`src/rtl/mem_arb_pkg.sv`:
```
// mem_arb_pkg: shared types and constants for the instruction/data memory arbiter
package mem_arb_pkg;
    typedef enum logic [1:0] {OWN_NONE, OWN_INSN, OWN_DATA} owner_e;
    localparam int STARVE_MAX_DEF = 4;
    localparam int IO_ADDR_BIT = 31;
endpackage

```
`src/rtl/mem_arbiter_if.sv`:
```
// mem_arbiter_if: fetch, load/store and memory-command bundle; slave side is the arbiter
interface mem_arbiter_if;
    logic        i_req;
    logic [31:0] i_addr;
    logic        i_gnt;
    logic        i_rvalid;
    logic [31:0] i_rdata;
    logic        d_req;
    logic        d_we;
    logic [3:0]  d_be;
    logic [31:0] d_addr;
    logic [31:0] d_wdata;
    logic        d_gnt;
    logic        d_rvalid;
    logic [31:0] d_rdata;
    logic [31:0] m_addr;
    logic        m_read;
    logic        m_write;
    logic [3:0]  m_be;
    logic [31:0] m_wdata;
    logic [31:0] m_rdata;
    logic        halt;
    modport slave (
        input  i_req, i_addr, d_req, d_we, d_be, d_addr, d_wdata, m_rdata,
        output i_gnt, i_rvalid, i_rdata, d_gnt, d_rvalid, d_rdata,
               m_addr, m_read, m_write, m_be, m_wdata, halt
    );
    modport master (
        output i_req, i_addr, d_req, d_we, d_be, d_addr, d_wdata, m_rdata,
        input  i_gnt, i_rvalid, i_rdata, d_gnt, d_rvalid, d_rdata,
               m_addr, m_read, m_write, m_be, m_wdata, halt
    );
endinterface

```
`src/rtl/mem_arb_pick.sv`:
```
// mem_arb_pick: one-hot winner {data, insn}; i_pri lets fetch win a contended cycle
module mem_arb_pick (
    input  logic       i_req,
    input  logic       d_req,
    input  logic       i_pri,
    output logic [1:0] gnt
);
    always_comb gnt = (i_req && (!d_req || i_pri)) ? 2'b01 : d_req ? 2'b10 : 2'b00;
endmodule

```
`src/rtl/mem_arbiter.sv`:
```
// mem_arbiter: single-port memory sharing between fetch and load/store; MEM_ARB_RR_EN selects round-robin
module mem_arbiter
    import mem_arb_pkg::*;
#(
    parameter int MLEN       = 13,
    parameter int STARVE_MAX = STARVE_MAX_DEF
) (
    input logic          clk,
    input logic          reset,
    mem_arbiter_if.slave bus
);
    logic [1:0]  gnt;
    logic        i_pri;
    logic        i_gnt;
    logic        d_gnt;
    logic        d_rd;
    logic        d_st;
    owner_e      rsp_owner_q, rsp_owner_d;
    logic [31:0] i_rdata_q, i_rdata_d;
    logic [31:0] d_rdata_q, d_rdata_d;
`ifdef MEM_ARB_RR_EN
    logic        rr_q, rr_d;
    always_comb begin
        i_pri = rr_q;
        rr_d  = (bus.i_req && bus.d_req && reset) ? d_gnt : rr_q;
    end
    always_ff @(posedge clk) rr_q <= !reset ? 1'b0 : rr_d;
`else
    logic [2:0]  starve_q, starve_d;
    always_comb begin
        i_pri    = starve_q == 3'(STARVE_MAX);
        starve_d = (bus.i_req && !i_gnt) ? (i_pri ? starve_q : starve_q + 3'd1) : 3'd0;
    end
    always_ff @(posedge clk) starve_q <= !reset ? 3'd0 : starve_d;
`endif

    mem_arb_pick u_pick (
        .i_req(bus.i_req),
        .d_req(bus.d_req),
        .i_pri(i_pri),
        .gnt  (gnt)
    );

    always_comb begin
        i_gnt        = reset && gnt[0];
        d_gnt        = reset && gnt[1];
        d_rd         = d_gnt && !bus.d_we;
        d_st         = d_gnt && bus.d_we;
        bus.i_gnt    = i_gnt;
        bus.d_gnt    = d_gnt;
        bus.m_addr   = i_gnt ? bus.i_addr : d_gnt ? bus.d_addr : 32'd0;
        bus.m_read   = i_gnt || d_rd;
        // I/O-region stores are accepted but never reach the array
        bus.m_write  = d_st && !bus.d_addr[IO_ADDR_BIT];
        bus.m_be     = d_st ? bus.d_be : 4'd0;
        bus.m_wdata  = d_st ? bus.d_wdata : 32'd0;
        bus.halt     = reset && ((bus.i_req && !i_gnt) || (bus.d_req && !d_gnt));
        rsp_owner_d  = i_gnt ? OWN_INSN : d_rd ? OWN_DATA : OWN_NONE;
        bus.i_rvalid = reset && rsp_owner_q == OWN_INSN;
        bus.d_rvalid = reset && rsp_owner_q == OWN_DATA;
        i_rdata_d    = bus.i_rvalid ? bus.m_rdata : i_rdata_q;
        d_rdata_d    = bus.d_rvalid ? bus.m_rdata : d_rdata_q;
        bus.i_rdata  = i_rdata_d;
        bus.d_rdata  = d_rdata_d;
    end

    always_ff @(posedge clk) begin
        if (!reset) begin
            rsp_owner_q <= OWN_NONE;
            i_rdata_q   <= 32'd0;
            d_rdata_q   <= 32'd0;
        end else begin
            rsp_owner_q <= rsp_owner_d;
            i_rdata_q   <= i_rdata_d;
            d_rdata_q   <= d_rdata_d;
        end
    end

    a_write_in_array: assert property (@(posedge clk) disable iff (!reset)
        bus.m_write |-> (bus.m_addr >> MLEN) == 32'd0);
endmodule

```
`src/flat_wrapper.sv`:
```
// flat-port wrapper written by rule: the top's interface ports become plain ports
module mem_arbiter_flat import mem_arb_pkg::*;
#(
    parameter int MLEN       = 13,
    parameter int STARVE_MAX = STARVE_MAX_DEF
)
  (clk, reset, bus_i_req, bus_i_addr, bus_d_req, bus_d_we, bus_d_be, bus_d_addr, bus_d_wdata, bus_m_rdata, bus_i_gnt, bus_i_rvalid, bus_i_rdata, bus_d_gnt, bus_d_rvalid, bus_d_rdata, bus_m_addr, bus_m_read, bus_m_write, bus_m_be, bus_m_wdata, bus_halt);
  mem_arbiter_if bus_i ();
  input logic clk;
  input logic reset;
  input wire logic [$bits(bus_i.i_req)-1:0] bus_i_req;
  input wire logic [$bits(bus_i.i_addr)-1:0] bus_i_addr;
  input wire logic [$bits(bus_i.d_req)-1:0] bus_d_req;
  input wire logic [$bits(bus_i.d_we)-1:0] bus_d_we;
  input wire logic [$bits(bus_i.d_be)-1:0] bus_d_be;
  input wire logic [$bits(bus_i.d_addr)-1:0] bus_d_addr;
  input wire logic [$bits(bus_i.d_wdata)-1:0] bus_d_wdata;
  input wire logic [$bits(bus_i.m_rdata)-1:0] bus_m_rdata;
  output wire logic [$bits(bus_i.i_gnt)-1:0] bus_i_gnt;
  output wire logic [$bits(bus_i.i_rvalid)-1:0] bus_i_rvalid;
  output wire logic [$bits(bus_i.i_rdata)-1:0] bus_i_rdata;
  output wire logic [$bits(bus_i.d_gnt)-1:0] bus_d_gnt;
  output wire logic [$bits(bus_i.d_rvalid)-1:0] bus_d_rvalid;
  output wire logic [$bits(bus_i.d_rdata)-1:0] bus_d_rdata;
  output wire logic [$bits(bus_i.m_addr)-1:0] bus_m_addr;
  output wire logic [$bits(bus_i.m_read)-1:0] bus_m_read;
  output wire logic [$bits(bus_i.m_write)-1:0] bus_m_write;
  output wire logic [$bits(bus_i.m_be)-1:0] bus_m_be;
  output wire logic [$bits(bus_i.m_wdata)-1:0] bus_m_wdata;
  output wire logic [$bits(bus_i.halt)-1:0] bus_halt;
  assign bus_i.i_req = bus_i_req;
  assign bus_i.i_addr = bus_i_addr;
  assign bus_i.d_req = bus_d_req;
  assign bus_i.d_we = bus_d_we;
  assign bus_i.d_be = bus_d_be;
  assign bus_i.d_addr = bus_d_addr;
  assign bus_i.d_wdata = bus_d_wdata;
  assign bus_i.m_rdata = bus_m_rdata;
  assign bus_i_gnt = bus_i.i_gnt;
  assign bus_i_rvalid = bus_i.i_rvalid;
  assign bus_i_rdata = bus_i.i_rdata;
  assign bus_d_gnt = bus_i.d_gnt;
  assign bus_d_rvalid = bus_i.d_rvalid;
  assign bus_d_rdata = bus_i.d_rdata;
  assign bus_m_addr = bus_i.m_addr;
  assign bus_m_read = bus_i.m_read;
  assign bus_m_write = bus_i.m_write;
  assign bus_m_be = bus_i.m_be;
  assign bus_m_wdata = bus_i.m_wdata;
  assign bus_halt = bus_i.halt;
  mem_arbiter #(.MLEN(MLEN), .STARVE_MAX(STARVE_MAX)) u_core (.clk(clk), .reset(reset), .bus(bus_i));
endmodule
```
`config.mk`:
```
export PLATFORM = asap7
export DESIGN_NAME = mem_arbiter_flat
export DESIGN_NICKNAME = d
export VERILOG_FILES = /design/src/rtl/mem_arb_pkg.sv /design/src/rtl/mem_arbiter_if.sv /design/src/rtl/mem_arb_pick.sv /design/src/rtl/mem_arbiter.sv /design/src/flat_wrapper.sv
export SDC_FILE = /design/constraint.sdc
export NUM_CORES = 1
export LEC_CHECK = 0
export BUFFER_PORTS_ARGS = -buffer_cell BUFx4_ASAP7_75t_R
export CAP_MARGIN = 20
export CORE_ASPECT_RATIO = 1.1
export CORE_MARGIN = 3
export CORE_UTILIZATION = 30
export CORNER = BC
export DETAILED_ROUTE_END_ITERATION = 8
export GPL_TIMING_DRIVEN = 0
export SLEW_MARGIN = 0
export SYNTH_ARGS = -nofsm -noshare
export SYNTH_HDL_FRONTEND = slang
export SYNTH_SLANG_ARGS = --single-unit
```
`constraint.sdc`:
```
# times in ps, capacitances in fF
create_clock -name clk -period 220 [get_ports clk]
set_input_delay 33 -clock clk [delete_from_list [all_inputs] [get_ports clk]]
set_output_delay 33 -clock clk [all_outputs]
set_load 1 [all_outputs]
```
==> results.txt, run 1 <==
For the minimum setup slack in the final design, the log shows -15.8 ps. The initial utilization of the core area, before any placement, comes to 30.7%. Data arrives at the worst endpoint at 203 ps.

The clock passes through at most 2 buffers. The tools report the setup TNS as -1462 ps. The tools report the synthesized instance count as 477. STA classifies the critical path endpoint as a primary output. Class of the tightest hold or removal check: primary input to flip-flop.

In the finished design, the share of the clock period the worst path needs comes to 107%. Counting every net in the synthesized netlist gives 614. For the number of endpoints with negative hold slack in the final report, the log shows 0.

The logs give 1 for the count of warnings emitted by yosys and 34.7% for the sequential fraction of the synthesis area. The count of pins over their slew limit was 0. The largest fanout of any net on the critical path was 8; the achievable frequency was 4240 MHz. The tools report the count of unresolved DRC violations after routing as 0. TritonCTS built the clock tree.

The floorplan step set the die width to 19.3 µm. VDD sags by at most 6.23 mV. Walking the worst path, the cells encountered are OR3x2 -> INVx4 -> BUFx6f -> OA21x2 -> BUFx6f. For the final database, setup skew stands at 2.57 ps. Per report_power, the combinational group accounts for 31.2% of the total. Library cell appearing most often on the critical path: BUFx6f_ASAP7_75t_R. The power density over the cells works out to 13,000 mW/mm². The floorplan has 53 rows. The number of iterations in the first detailed-routing pass was 4.

The final reports fail on negative setup slack. In this run switching power makes up 25.5% of total power. Among all flip-flop cells after synthesis, the most frequent one is DFFHQNx1_ASAP7_75t_R. The tree is rooted in a BUFx4_ASAP7_75t_R. Setup violations remaining at the end of the flow were counted as 136.

The routed wirelength normalized by instance count came out at 3.24 µm. The flow ran to the end, but the final reports show violations. The first routing iteration left 179 violations.

The total die area is 397 µm². The number of max-cap violations was 0. The count of placed standard cells including taps was 857. The largest individual stage delay along the critical path comes from the cell DFFHQNx2_ASAP7_75t_R. The number of hold buffers added after CTS was 0.

In this run the power spent charging and discharging nets is 0.000341 W. The floorplan step defined a core boundary enclosing 189 µm². Number of port buffers: 274. The worst setup path is launched from a flip-flop.

The logs give 2950 µm for the final wirelength and 0 for the number of antenna diodes. Global routing finished with a remaining overflow of 0. The share of total power dissipated in sequential elements is 37.2%. In this run the remaining antenna-violating nets after routing total 0. Cell internal power was estimated by the tool at 0.000998 W. Counting the buffers created by CTS gives 9. The final net count is 935.

Detailed placement finished with a half-perimeter wire length of 2400 µm. The share of layout cells above drive strength 1 is 66.5%, and the register bit count reported by yosys is 69. At the end of routability-driven placement, the weighted congestion stood at 0.641. Setup repair after global routing could not meet its margin everywhere. From synthesis to final layout, the design area changed by 76.9%. Clock-pin slew was measured on the worst setup and hold paths at 17 ps. The worst register-to-register path has a setup slack of 47 ps. In this run the count of I/O pins placed on the die edge is 276. The placed instances occupy a cell area of 89.1 µm². In this run the static leakage power is 80.9 nW. The H-tree depth reported by CTS is 3.

The share of flip-flops with an asynchronous set or reset is 0%, and the clock network latency to the later pin of the worst-skew pair is 47 ps. The share of power burned in the clock network was 31.5%. Global-route wire length before repair: 4080 µm. The via count of the first global-routing pass was 6,241; the height of the chip was 20.6 µm. The total vias in the final route is 6,335.

For the pin with the worst max-slew slack, the measured transition is 36.5 ps. The tightest hold path in the finished design has a slack of 19.3 ps. The finished layout holds 909 standard cells, fillers aside.

The relative max-transition margin is 88.6%. After synthesis, the netlist uses 23 different library cells. For this design, the sink count on the clock tree is 69. The via-per-instance ratio came out at 6.97. For the critical path data required time, the log shows 187 ps. On the worst path, the slowest cell contributes a delay of 57 ps.

The pin count of the biggest net entering global routing came out at 13. The synthesized area was 58.0 µm². The tools report the combined global-route utilization of all metal layers as 8.57%. The worst path needs 236 ps of the cycle, external delays included.

By startpoint and endpoint, the worst setup path is classified as flip-flop to primary output. For the post-layout instance area, the log shows 103 µm². Dividing the synthesized area by the synthesized cell count gives 0.122 µm².
logic make-up after synthesis:
kind of cell | Yosys count | synth area share (%)
and+or+nand+nor | 111 | 18.4
buffers and inverters | 130 | 14.4
AOI/OAI and AO/OA | 166 | 32.3
DFF | 69 | 34.7
xor gates and xnor gates | 1 | 0.276
metal layers:
metal / track usage (%) / routed length (µm) / share of wire, % / vias up
M4: 11.8 / 757 / 26 / 96
M2: 14.0 / 887 / 30 / 3304
M5: 3.17 / 160 / 5.4 / 2
M1: - / - / - / 2423
M6: 0 / 0 / 0 / 0
M3: 14.2 / 1140 / 39 / 510
M7: 0 / 0 / 0 / -
power groups by stage:
| stage | Combinational, W | Sequential, W | Clock [W] |
|---|---|---|---|
| final | 0.000418 | 0.000499 | 0.000422 |
| after global routing | 0.000434 | 0.000499 | 0.000441 |
| after CTS | 0.000411 | 0.000499 | 0.000427 |
| after detailed placement | 0.000353 | 0.000516 | 0 |
| after global placement | 0.000351 | 0.000516 | 0 |
| after floorplan | 0.000152 | 0.000516 | 0 |
sequential cells by signal (all words and copies together), names as in the netlist:
signal,flops
u_core.rsp_owner_q,2
u_core.starve_q,3
u_core.d_rdata_q,32
u_core.i_rdata_q,32
worst paths after layout:
path                         startpoint               endpoint  cells after the start
setup / recovery  u_core.rsp_owner_q[1]        bus_d_rdata[20]                      5
hold / removal                 bus_d_we  u_core.rsp_owner_q[1]                      3
setup reg to reg  u_core.rsp_owner_q[0]   u_core.i_rdata_q[15]                      7
hold reg to reg    u_core.d_rdata_q[22]   u_core.d_rdata_q[22]                      1
synthesized netlist by cell type, types with 2 or more instances:
cell type,n,area [µm²]
BUFx2_ASAP7_75t_R,35,2.55
OA21x2_ASAP7_75t_R,63,6.43
OA211x2_ASAP7_75t_R,65,7.58
AND3x1_ASAP7_75t_R,39,3.41
BUFx3_ASAP7_75t_R,9,0.787
INVx1_ASAP7_75t_R,70,3.06
BUFx4f_ASAP7_75t_R,4,0.467
DFFHQNx1_ASAP7_75t_R,69,20.1
AND2x2_ASAP7_75t_R,6,0.525
AO32x1_ASAP7_75t_R,33,3.85
OR4x1_ASAP7_75t_R,63,6.43
BUFx6f_ASAP7_75t_R,9,1.31
INVx3_ASAP7_75t_R,2,0.146
cell type report:
class	count	area (µm²)
Sequential cell	69	20.2
Clock inverter	3	0.248
Multi-Input combinational cell	281	30.8
Clock buffer	13	1.94
Inverter	73	3.37
Buffer	56	6.85
Fill cell	994	86.6
Timing Repair inverter	1	0.0583
Timing Repair Buffer	307	36.2
Tap cell	106	3.09
worst max-delay path, delay by kind of cell, from the launching register on:
kind,cells,cell delay [ps]
DFF,1,57
buffers and inverters,3,43
and+or+nand+nor,1,34
AOI/OAI and AO/OA,1,18
stage by stage:
stage	setup slack [ps]	total power [W]	util, %
after global routing	-22.3	0.00137	54.2
final	-15.8	0.00134	54.2
after floorplan	48.2	0.000667	-
after global placement	15.4	0.000867	47.1
after detailed placement	16.0	0.000869	47.1
after CTS	-16.5	0.00134	53.4
placed cells by master, fill, tap and decap left out, drive strengths merged:
| cell type | synthesis | layout |
|---|---|---|
| AOI211 | 1 | 1 |
| OA211 | 65 | 65 |
| XOR2 | 1 | 1 |
| NAND2 | 1 | 1 |
| OR4 | 63 | 63 |
| AND4 | 1 | 1 |
| OAI21 | 1 | 1 |
| INV | 73 | 77 |
| DFFHQN | 69 | 69 |
| AO31 | 1 | 2 |
| BUF | 57 | 376 |
| AND3 | 39 | 39 |
| OA31 | 1 | 3 |
| AOI21 | 1 | 1 |
| OR3 | 1 | 1 |
| OA21 | 63 | 63 |
| AND2 | 6 | 6 |
| AO32 | 33 | 33 |
repair_timing:
action	in CTS	in global routing
endpoints found under the setup margin	138	138
gates resized for setup	280	44
pin swaps	82	42
gates cloned	17	4
setup buffers	13	4
No activity file was read; power rests on OpenSTA's default activity.
==> run 2, diff against run 1 <==
- CORE_UTILIZATION: 30 -> 46
- PLACE_DENSITY: not set -> 0.83
==> run 2 against run 1 <==
  * The run still ends with negative setup slack unresolved
  * Via count grew 6.3%
  * Sequential power is essentially flat
  * Critical path depth is the same
  * Setup slack lost 0.31 ps
  * Sequential share of layout area grew 0.056 points
  * Cell area shrank 0.28%
==> results.txt, run 2 (synthesis gave the netlist of run 1 again) <==
The clock period minus worst slack was 236 ps (+0.308 ps); the M2 routing resource usage after global routing was 17.7% (+3.7 points). The tools report the total die area as 297 µm² (-25%). The number of iterations in the first detailed-routing pass came out at 4 (unchanged). The via count of the first global-routing pass was 6,317 (+1.2%). The number of antenna diodes came out at 0 (unchanged). The iteration-0 DRC count of the detailed router came out at 193 (+7.8%).

The cell sitting at the root of the clock tree is a BUFx4_ASAP7_75t_R. For the largest buffer count on any clock path, the log shows 2 (unchanged). The tools report the share of power burned in the clock network as 35.3% (+3.8 points). The routed length on M2 came out at 824 µm (-7.1%). The tools report the relative contribution of sequential cells to total power as 35.2% (-2.0 points). The final estimated routing congestion in global placement came out at 0.653 (+1.9%). The horizontal extent of the die is 16.7 µm (-13%), and the actual slew at the worst max-slew pin is 37.1 ps (+0.695 ps).

The run gives 0 (unchanged) as the residual antenna-violating net count after detailed routing. The switching power total came out at 0.000357 W (+4.7%). The tools report the total of hold buffers inserted after clock tree synthesis as 0 (unchanged). The leakage power came out at 81.3 nW (+0.44%). TritonCTS built the clock tree.

The tools report the clock network latency to the later pin of the worst-skew pair as 48 ps (about the same). The number of ports placed on the die boundary is 276 (unchanged), and the clock sink count is 69 (unchanged). The post-layout instance area is 102 µm² (-0.28%). For the setup-violating endpoint count in the final report, the log shows 135 (-0.74%). The run gives 88.5 µm² (-0.72%) as the area of placed instances. The path class of the tightest hold or removal check is primary input to flip-flop. The starting density of the core was 48.1% (+17 points). M3 is the most crowded layer.

The run gives 2280 µm (-5.1%) as the half-perimeter wire length after detailed placement. The largest fanout of any net on the critical path is 5 (-3), and the minimum setup slack in the final design is -16.1 ps (-0.308 ps). The pin count of the biggest net entering global routing is 14 (+1), and the final wirelength is 2920 µm (-0.78%). The relative max-transition margin was 88.4% (-0.22 points). Number of max-cap violations: 0 (unchanged). The setup path with the least slack is of type flip-flop to primary output. The TritonCTS buffer count came out at 9 (unchanged). The combined global-route utilization of all metal layers is 11.1% (+2.5 points), and the data arrival time of the critical path is 203 ps (about the same).

The count of unresolved DRC violations after routing is 0 (unchanged), and the area growth from synthesis to layout is 76.4%. The proportion of power drawn by combinational gates was 29.6% (-1.6 points). Setup repair after global routing could not meet its margin everywhere. The logs give 510 (-49%) for the count of filler cells inserted in the layout and 18.5% (+4.4 points) for the M3 usage in global routing. The H-tree depth reported by CTS is 3 (unchanged). The logs give 0 (unchanged) for the total grt overflow and 0 (unchanged) for the number of endpoints with negative hold slack in the final report. Total vias in the final route: 6,731 (+6.3%). The run gives 12.5% (+0.73 points) as the M4 demand-to-capacity share in global routing. The routed length on M3 is 1160 µm (+1.4%), and the routed wirelength normalized by instance count is 3.29 µm (+1.5%). The switching part of the total is 25.2% (-0.28 points).

The number of port buffers was 274 (unchanged). Critical path data required time: 187 ps (about the same). STA classifies the critical path endpoint as a primary output.

The final critical-path share of the clock period is 107% (+0.14 points), and the total chip power is 0.00142 W (+5.8%). The number of rows created at floorplan is 42 (-21%). The top cell types in the final layout, fill and taps aside, are 159 x BUFx4_ASAP7_75t_R, 110 x BUFx6f_ASAP7_75t_R, 68 x INVx1_ASAP7_75t_R. The height of the chip works out to 17.8 µm (-14%). The tools report the maximum vdd ir drop as 11.5 mV (+85%). The power density over the cells is 13,800 mW/mm² (+6.1%).

The run gives 4040 µm (-1.1%) as the global-route wire length before repair. The total M4 wirelength after detailed routing is 657 µm (-13%). Count of pins over their slew limit: 0 (unchanged). The checks that failed: negative setup slack. STA classifies the critical path startpoint as a flip-flop. The clock skew is 2.93 ps (+0.356 ps). The clock-pin slew reported for the worst setup and hold paths after clock tree synthesis came out at 19 ps (+2 ps). The via-per-instance ratio works out to 7.57 (+8.6%).

The library cell used most frequently in the layout, excluding fill and tap cells, is BUFx4_ASAP7_75t_R. For the final net count, the log shows 937 (+0.21%). The largest registers in the layout are u_core.d_rdata_q x32, u_core.i_rdata_q x32, u_core.starve_q x3. The standard cell core area is 121 µm² (-36%).

The tools report the internal portion of total power as 0.00106 W (+6.2%). The flow ran to the end, but the final reports show violations. Share of layout cells above drive strength 1: 66.3% (-0.17 points). The achievable frequency is 4240 MHz (-0.13%).
## run 2: changes by cell type in the layout (fill, tap and decap cells not counted)
cell,before,now
BUFx3_ASAP7_75t_R,18,17
AND3x1_ASAP7_75t_R,35,37
INVx3_ASAP7_75t_R,2,0
INVx5_ASAP7_75t_R,2,4
AND3x4_ASAP7_75t_R,4,2
INVx2_ASAP7_75t_R,3,2
BUFx4_ASAP7_75t_R,145,159
BUFx4f_ASAP7_75t_R,74,64
BUFx24_ASAP7_75t_R,1,3
BUFx12_ASAP7_75t_R,2,0
## run 2: what timing repair did
| item | 4_1_cts | 5_1_grt |
|---|---|---|
| resized for setup | 291 | 21 |
| pin swaps | 37 | 28 |
| setup buffers | 13 | 4 |
| hold endpoints to repair | 0 | 0 |
| setup endpoints to repair | 138 | 138 |
| cloned | 17 | 4 |
## run 2: path summary, 6_finish.rpt
kind,from,endpoint,slack (ps),depth (start not counted)
hold / removal,bus_d_we,u_core.rsp_owner_q[1],17,3
hold reg to reg,u_core.d_rdata_q[22],u_core.d_rdata_q[22],43,1
setup reg to reg,u_core.rsp_owner_q[0],u_core.i_rdata_q[23],45,7
setup / recovery,u_core.starve_q[0],bus_m_be[2],-16,5
## run 2: critical path, cell delays in order, from the launching register on
cell	delay, ps
DFFHQNx2_ASAP7_75t_R	51
NAND2x2_ASAP7_75t_R	16
OA31x2_ASAP7_75t_R	30
BUFx3_ASAP7_75t_R	20
AND3x1_ASAP7_75t_R	18
BUFx4_ASAP7_75t_R	18
## run 2: per-layer routing
metal	part of all wire (%)	vias up
M7	0	-
M6	0	0
M5	9.7	10
M4	22	149
M3	40	642
M2	28	3503
M1	-	2427
## run 2: power by group through the flow
stage	clock [W]	combinational, W	sequential [W]
6_report	0.000500	0.000419	0.000498
5_1_grt	0.000511	0.000432	0.000499
4_1_cts	0.000497	0.000411	0.000499
3_5_place_dp	0	0.000350	0.000516
3_3_place_gp	0	0.000347	0.000516
2_1_floorplan	0	0.000152	0.000516
## run 2: stage by stage
stage	std cells	hold WS, ps	worst slack [ps]	setup TNS [ps]	util (%)
after detailed placement	835	42.4	18.4	0	73.3
after CTS	881	16.7	-14.0	-1339	83.7
after global placement	835	42.0	19.2	0	73.3
after global routing	889	17.6	-22.4	-2486	84.9
after floorplan	477	40.8	48.2	0	-
final	889	17.4	-16.1	-1622	84.9
## run 2: area by class of cell
type	instances	area (µm²)	area share [%]
Clock inverter	3	0.306	0.299
Multi-Input combinational cell	281	30.6	29.8
Inverter	73	3.37	3.29
Tap cell	84	2.45	2.39
Clock buffer	13	2.35	2.29
Sequential cell	69	20.2	19.7
Buffer	57	7.06	6.89
Timing Repair Buffer	309	36.2	35.3
==> run 3, diff against run 2 <==
- GPL_TIMING_DRIVEN: 0 -> not set
==> run 3 against run 2 <==
  * The flow still finishes with violations (negative setup slack)
  * Utilization decreased by 7.7 points
  * First-iteration DRC count increased by 17%
  * Cell area decreased by 9.1%
  * Via count decreased by 6.4%
  * Sequential share of layout area increased by 2.0 points
  * Die area unchanged
  * Wire length decreased by 8.1%
  * Global-route usage decreased by 0.60 points
  * Hold slack improved by 4.0 ps
  * Critical path depth unchanged
  * Critical endpoint is now bus_d_rdata[23]
==> results.txt, run 3 (synthesis gave the netlist of run 1 again) <==
TritonCTS built the clock tree. The logs give 3840 µm (-4.9%) for the global-route wire length before repair and 3.38 ps (+0.447 ps) for the clock skew. The number of iterations in the first detailed-routing pass came out at 4 (unchanged).

The run gives 136 (+0.74%) as the setup-violating endpoint count in the final report. The final reports fail on negative setup slack. The busiest layer in global routing is M2. Actual slew at the worst max-slew pin: 72.2 ps (+35.1 ps). In this design, the critical path's most frequently occurring cell is BUFx6f_ASAP7_75t_R. Routed length on M2: 723 µm (-12%). The final net count came out at 882 (-5.9%).

The tree is rooted in a BUFx4_ASAP7_75t_R. The residual antenna-violating net count after detailed routing came out at 0 (unchanged). The endpoint of the worst register-to-register path was u_core.d_rdata_q[12]. Walking the worst path, the cells encountered are OR3x2 -> INVx4 -> BUFx6f -> OA21x2 -> BUFx6f.

The count of unresolved DRC violations after routing is 0 (unchanged), and the final critical-path share of the clock period is 106% (-1.8 points). The worst hold path cell count is 3 (unchanged). The number of max-cap violations was 0 (unchanged); the M4 demand-to-capacity share in global routing was 12.4% (-0.12 points).

The top cell types in the final layout, fill and taps aside, are 196 x BUFx4_ASAP7_75t_R, 69 x INVx1_ASAP7_75t_R, 66 x DFFHQNx1_ASAP7_75t_R. The relative max-transition margin was 77.4% (-11 points). Routed wirelength normalized by instance count: 3.22 µm (-2.0%).

Largest buffer count on any clock path: 2 (unchanged). Class of the tightest hold or removal check: primary input to flip-flop. The maximum vdd ir drop came out at 10.4 mV (-10%). In the final layout, the registers with the most flip-flops are u_core.d_rdata_q x32, u_core.i_rdata_q x32, u_core.starve_q x3.

The worst setup path is captured at a primary output. The via-per-instance ratio is 7.55 (-0.28%), and the total die area is 297 µm² (unchanged). The cell count of the worst reg-to-reg path is 5 (-2), and the half-perimeter wire length after detailed placement is 2120 µm (-7.0%). The area growth from synthesis to layout is 60.4%. The power density over the cells was 13,800 mW/mm² (about the same); the pin count of the biggest net entering global routing was 65 (+51). The number of port buffers came out at 275 (+0.36%). For the number of rows created at floorplan, the log shows 42 (unchanged). The data arrival time of the critical path is 199 ps (-4 ps). The run gives 4310 MHz (+1.7%) as the achievable frequency. The tools report the starting density of the core as 48.1% (unchanged). For the clock network latency to the later pin of the worst-skew pair, the log shows 48 ps (about the same).

The end point of the most critical hold path was u_core.starve_q[1]. The tools report the worst setup path startpoint as u_core.rsp_owner_q[1]. The total of hold buffers inserted after clock tree synthesis came out at 0 (unchanged). The worst setup path is of the flip-flop to primary output kind. For the count of filler cells inserted in the layout, the log shows 595 (+17%).

For the post-layout instance area, the log shows 93.1 µm² (-9.1%). The share of layout cells above drive strength 1 was 63.5% (-2.9 points). Horizontal extent of the die: 16.7 µm (unchanged). Slowest cell on the critical path: DFFHQNx2_ASAP7_75t_R. The worst reg-to-reg setup slack is 44 ps (about the same). The logs give 0 (unchanged) for the number of endpoints with negative hold slack in the final report and 70.6 nW (-13%) for the leakage power. The tools report the worst flop-to-flop path startpoint as u_core.rsp_owner_q[1]. The clock period minus worst slack is 232 ps (-3.89 ps).

The clock-pin slew reported for the worst setup and hold paths after clock tree synthesis is 19 ps (about the same). For the final wirelength, the log shows 2690 µm (-8.1%). The area of placed instances is 85.5 µm² (-3.3%), and the standard cell core area is 121 µm² (unchanged). The worst hold path begins at bus_d_req. The combined global-route utilization of all metal layers was 10.5% (-0.60 points). The most frequent standard cell in the layout excluding fill and tap cells is BUFx4_ASAP7_75t_R.

The run gives 0 (unchanged) as the total grt overflow. For the iteration-0 DRC count of the detailed router, the log shows 226 (+17%). The TritonCTS buffer count is 9 (unchanged). The biggest cell delay along the critical path is 53 ps (+3 ps).

For the total chip power, the log shows 0.00129 W (-9.1%). Setup repair after global routing could not meet its margin everywhere. The critical path's top delay family is flip-flops. The count of buffering cells on the critical path with inverters included works out to 3 (+1). The worst setup path is launched from a flip-flop. The M3 usage in global routing was 16.2% (-2.3 points); the minimum setup slack in the final design was -12.2 ps (+3.89 ps). The height of the chip was 17.8 µm (unchanged); the final estimated routing congestion in global placement was 0.597 (-8.5%).

The number of ports placed on the die boundary is 276 (unchanged). The total vias in the final route was 6,297 (-6.4%). Count of pins over their slew limit: 0 (unchanged).

The flow ran to the end, but the final reports show violations. The utilization after layout was 77.2% (-7.7 points); the total M4 wirelength after detailed routing was 645 µm (-1.8%). The run gives 16.6% (-1.1 points) as the M2 routing resource usage after global routing. The clock sink count was 69 (unchanged); the H-tree depth reported by CTS was 3 (unchanged). The largest fanout of any net on the critical path is 8 (+3), and the via count of the first global-routing pass is 6,116 (-3.2%). The critical path data required time is 187 ps (about the same), and the number of antenna diodes is 0 (unchanged).

The tools report the routed length on M3 as 994 µm (-14%).
## run 3: cell types whose count changed in the layout (fill, tap and decap cells not counted), sizes merged
cell  previous run  this run
BUF            379       326
OA31             3         1
## run 3: layout make-up
class / instances / area, µm² / area share (%)
clock buffers: 13 / 1.94 / 2.08
clock inverters: 3 / 0.248 / 0.266
repair buffers: 313 / 35.2 / 37.8
well taps: 84 / 2.45 / 2.63
flip-flops and latches: 69 / 20.2 / 21.7
inverters: 73 / 3.31 / 3.56
multi-input cells: 279 / 29.8 / 32.0
## run 3: through the flow
| step | setup TNS (ps) | setup slack, ps | hold slack [ps] | std cells |
|---|---|---|---|---|
| after global placement | 0 | 23.7 | 42.2 | 798 |
| after floorplan | 0 | 48.2 | 40.8 | 477 |
| final | -1163 | -12.2 | 21.4 | 834 |
| after CTS | -1039 | -11.8 | 19.3 | 834 |
| after detailed placement | 0 | 22.0 | 42.2 | 798 |
| after global routing | -2082 | -18.2 | 19.4 | 834 |
## run 3: worst min-delay path: stages
cell	delay, ps
BUFx4_ASAP7_75t_R	16
AND3x1_ASAP7_75t_R	15
AND2x2_ASAP7_75t_R	17
## run 3: worst max-delay path by stage
stage / slack (ps) / cells past startpoint / endpoint
6_report: -12 / 5 / bus_d_rdata[23]
5_1_grt: -18 / 5 / bus_m_addr[26]
4_1_cts: -12 / 5 / bus_m_addr[0]
3_5_place_dp: 22 / 7 / bus_d_rdata[29]
3_3_place_gp: 24 / 7 / bus_d_rdata[27]
2_1_floorplan: 48 / 6 / bus_d_rdata[10]
## run 3: power by group
part / internal, W / total [W] / switching [W]
Sequential: 0.000493 / 0.000499 / 0.00000546
Clock: 0.000238 / 0.000424 / 0.000187
Combinational: 0.000229 / 0.000364 / 0.000135
## run 3: what timing repair did
| action | in CTS | in global routing |
|---|---|---|
| gates cloned | 7 | 0 |
| resized for setup | 137 | 22 |
| setup endpoints to repair | 138 | 136 |
| setup buffers | 14 | 0 |
| pin swaps | 14 | 16 |
## run 3: routing by layer
metal  vias up  part of all wire, %
M7           -                    0
M6           0                    0
M5           6                   12
M4         160                   24
M3         592                   37
M2        3228                   27
M1        2311                    -
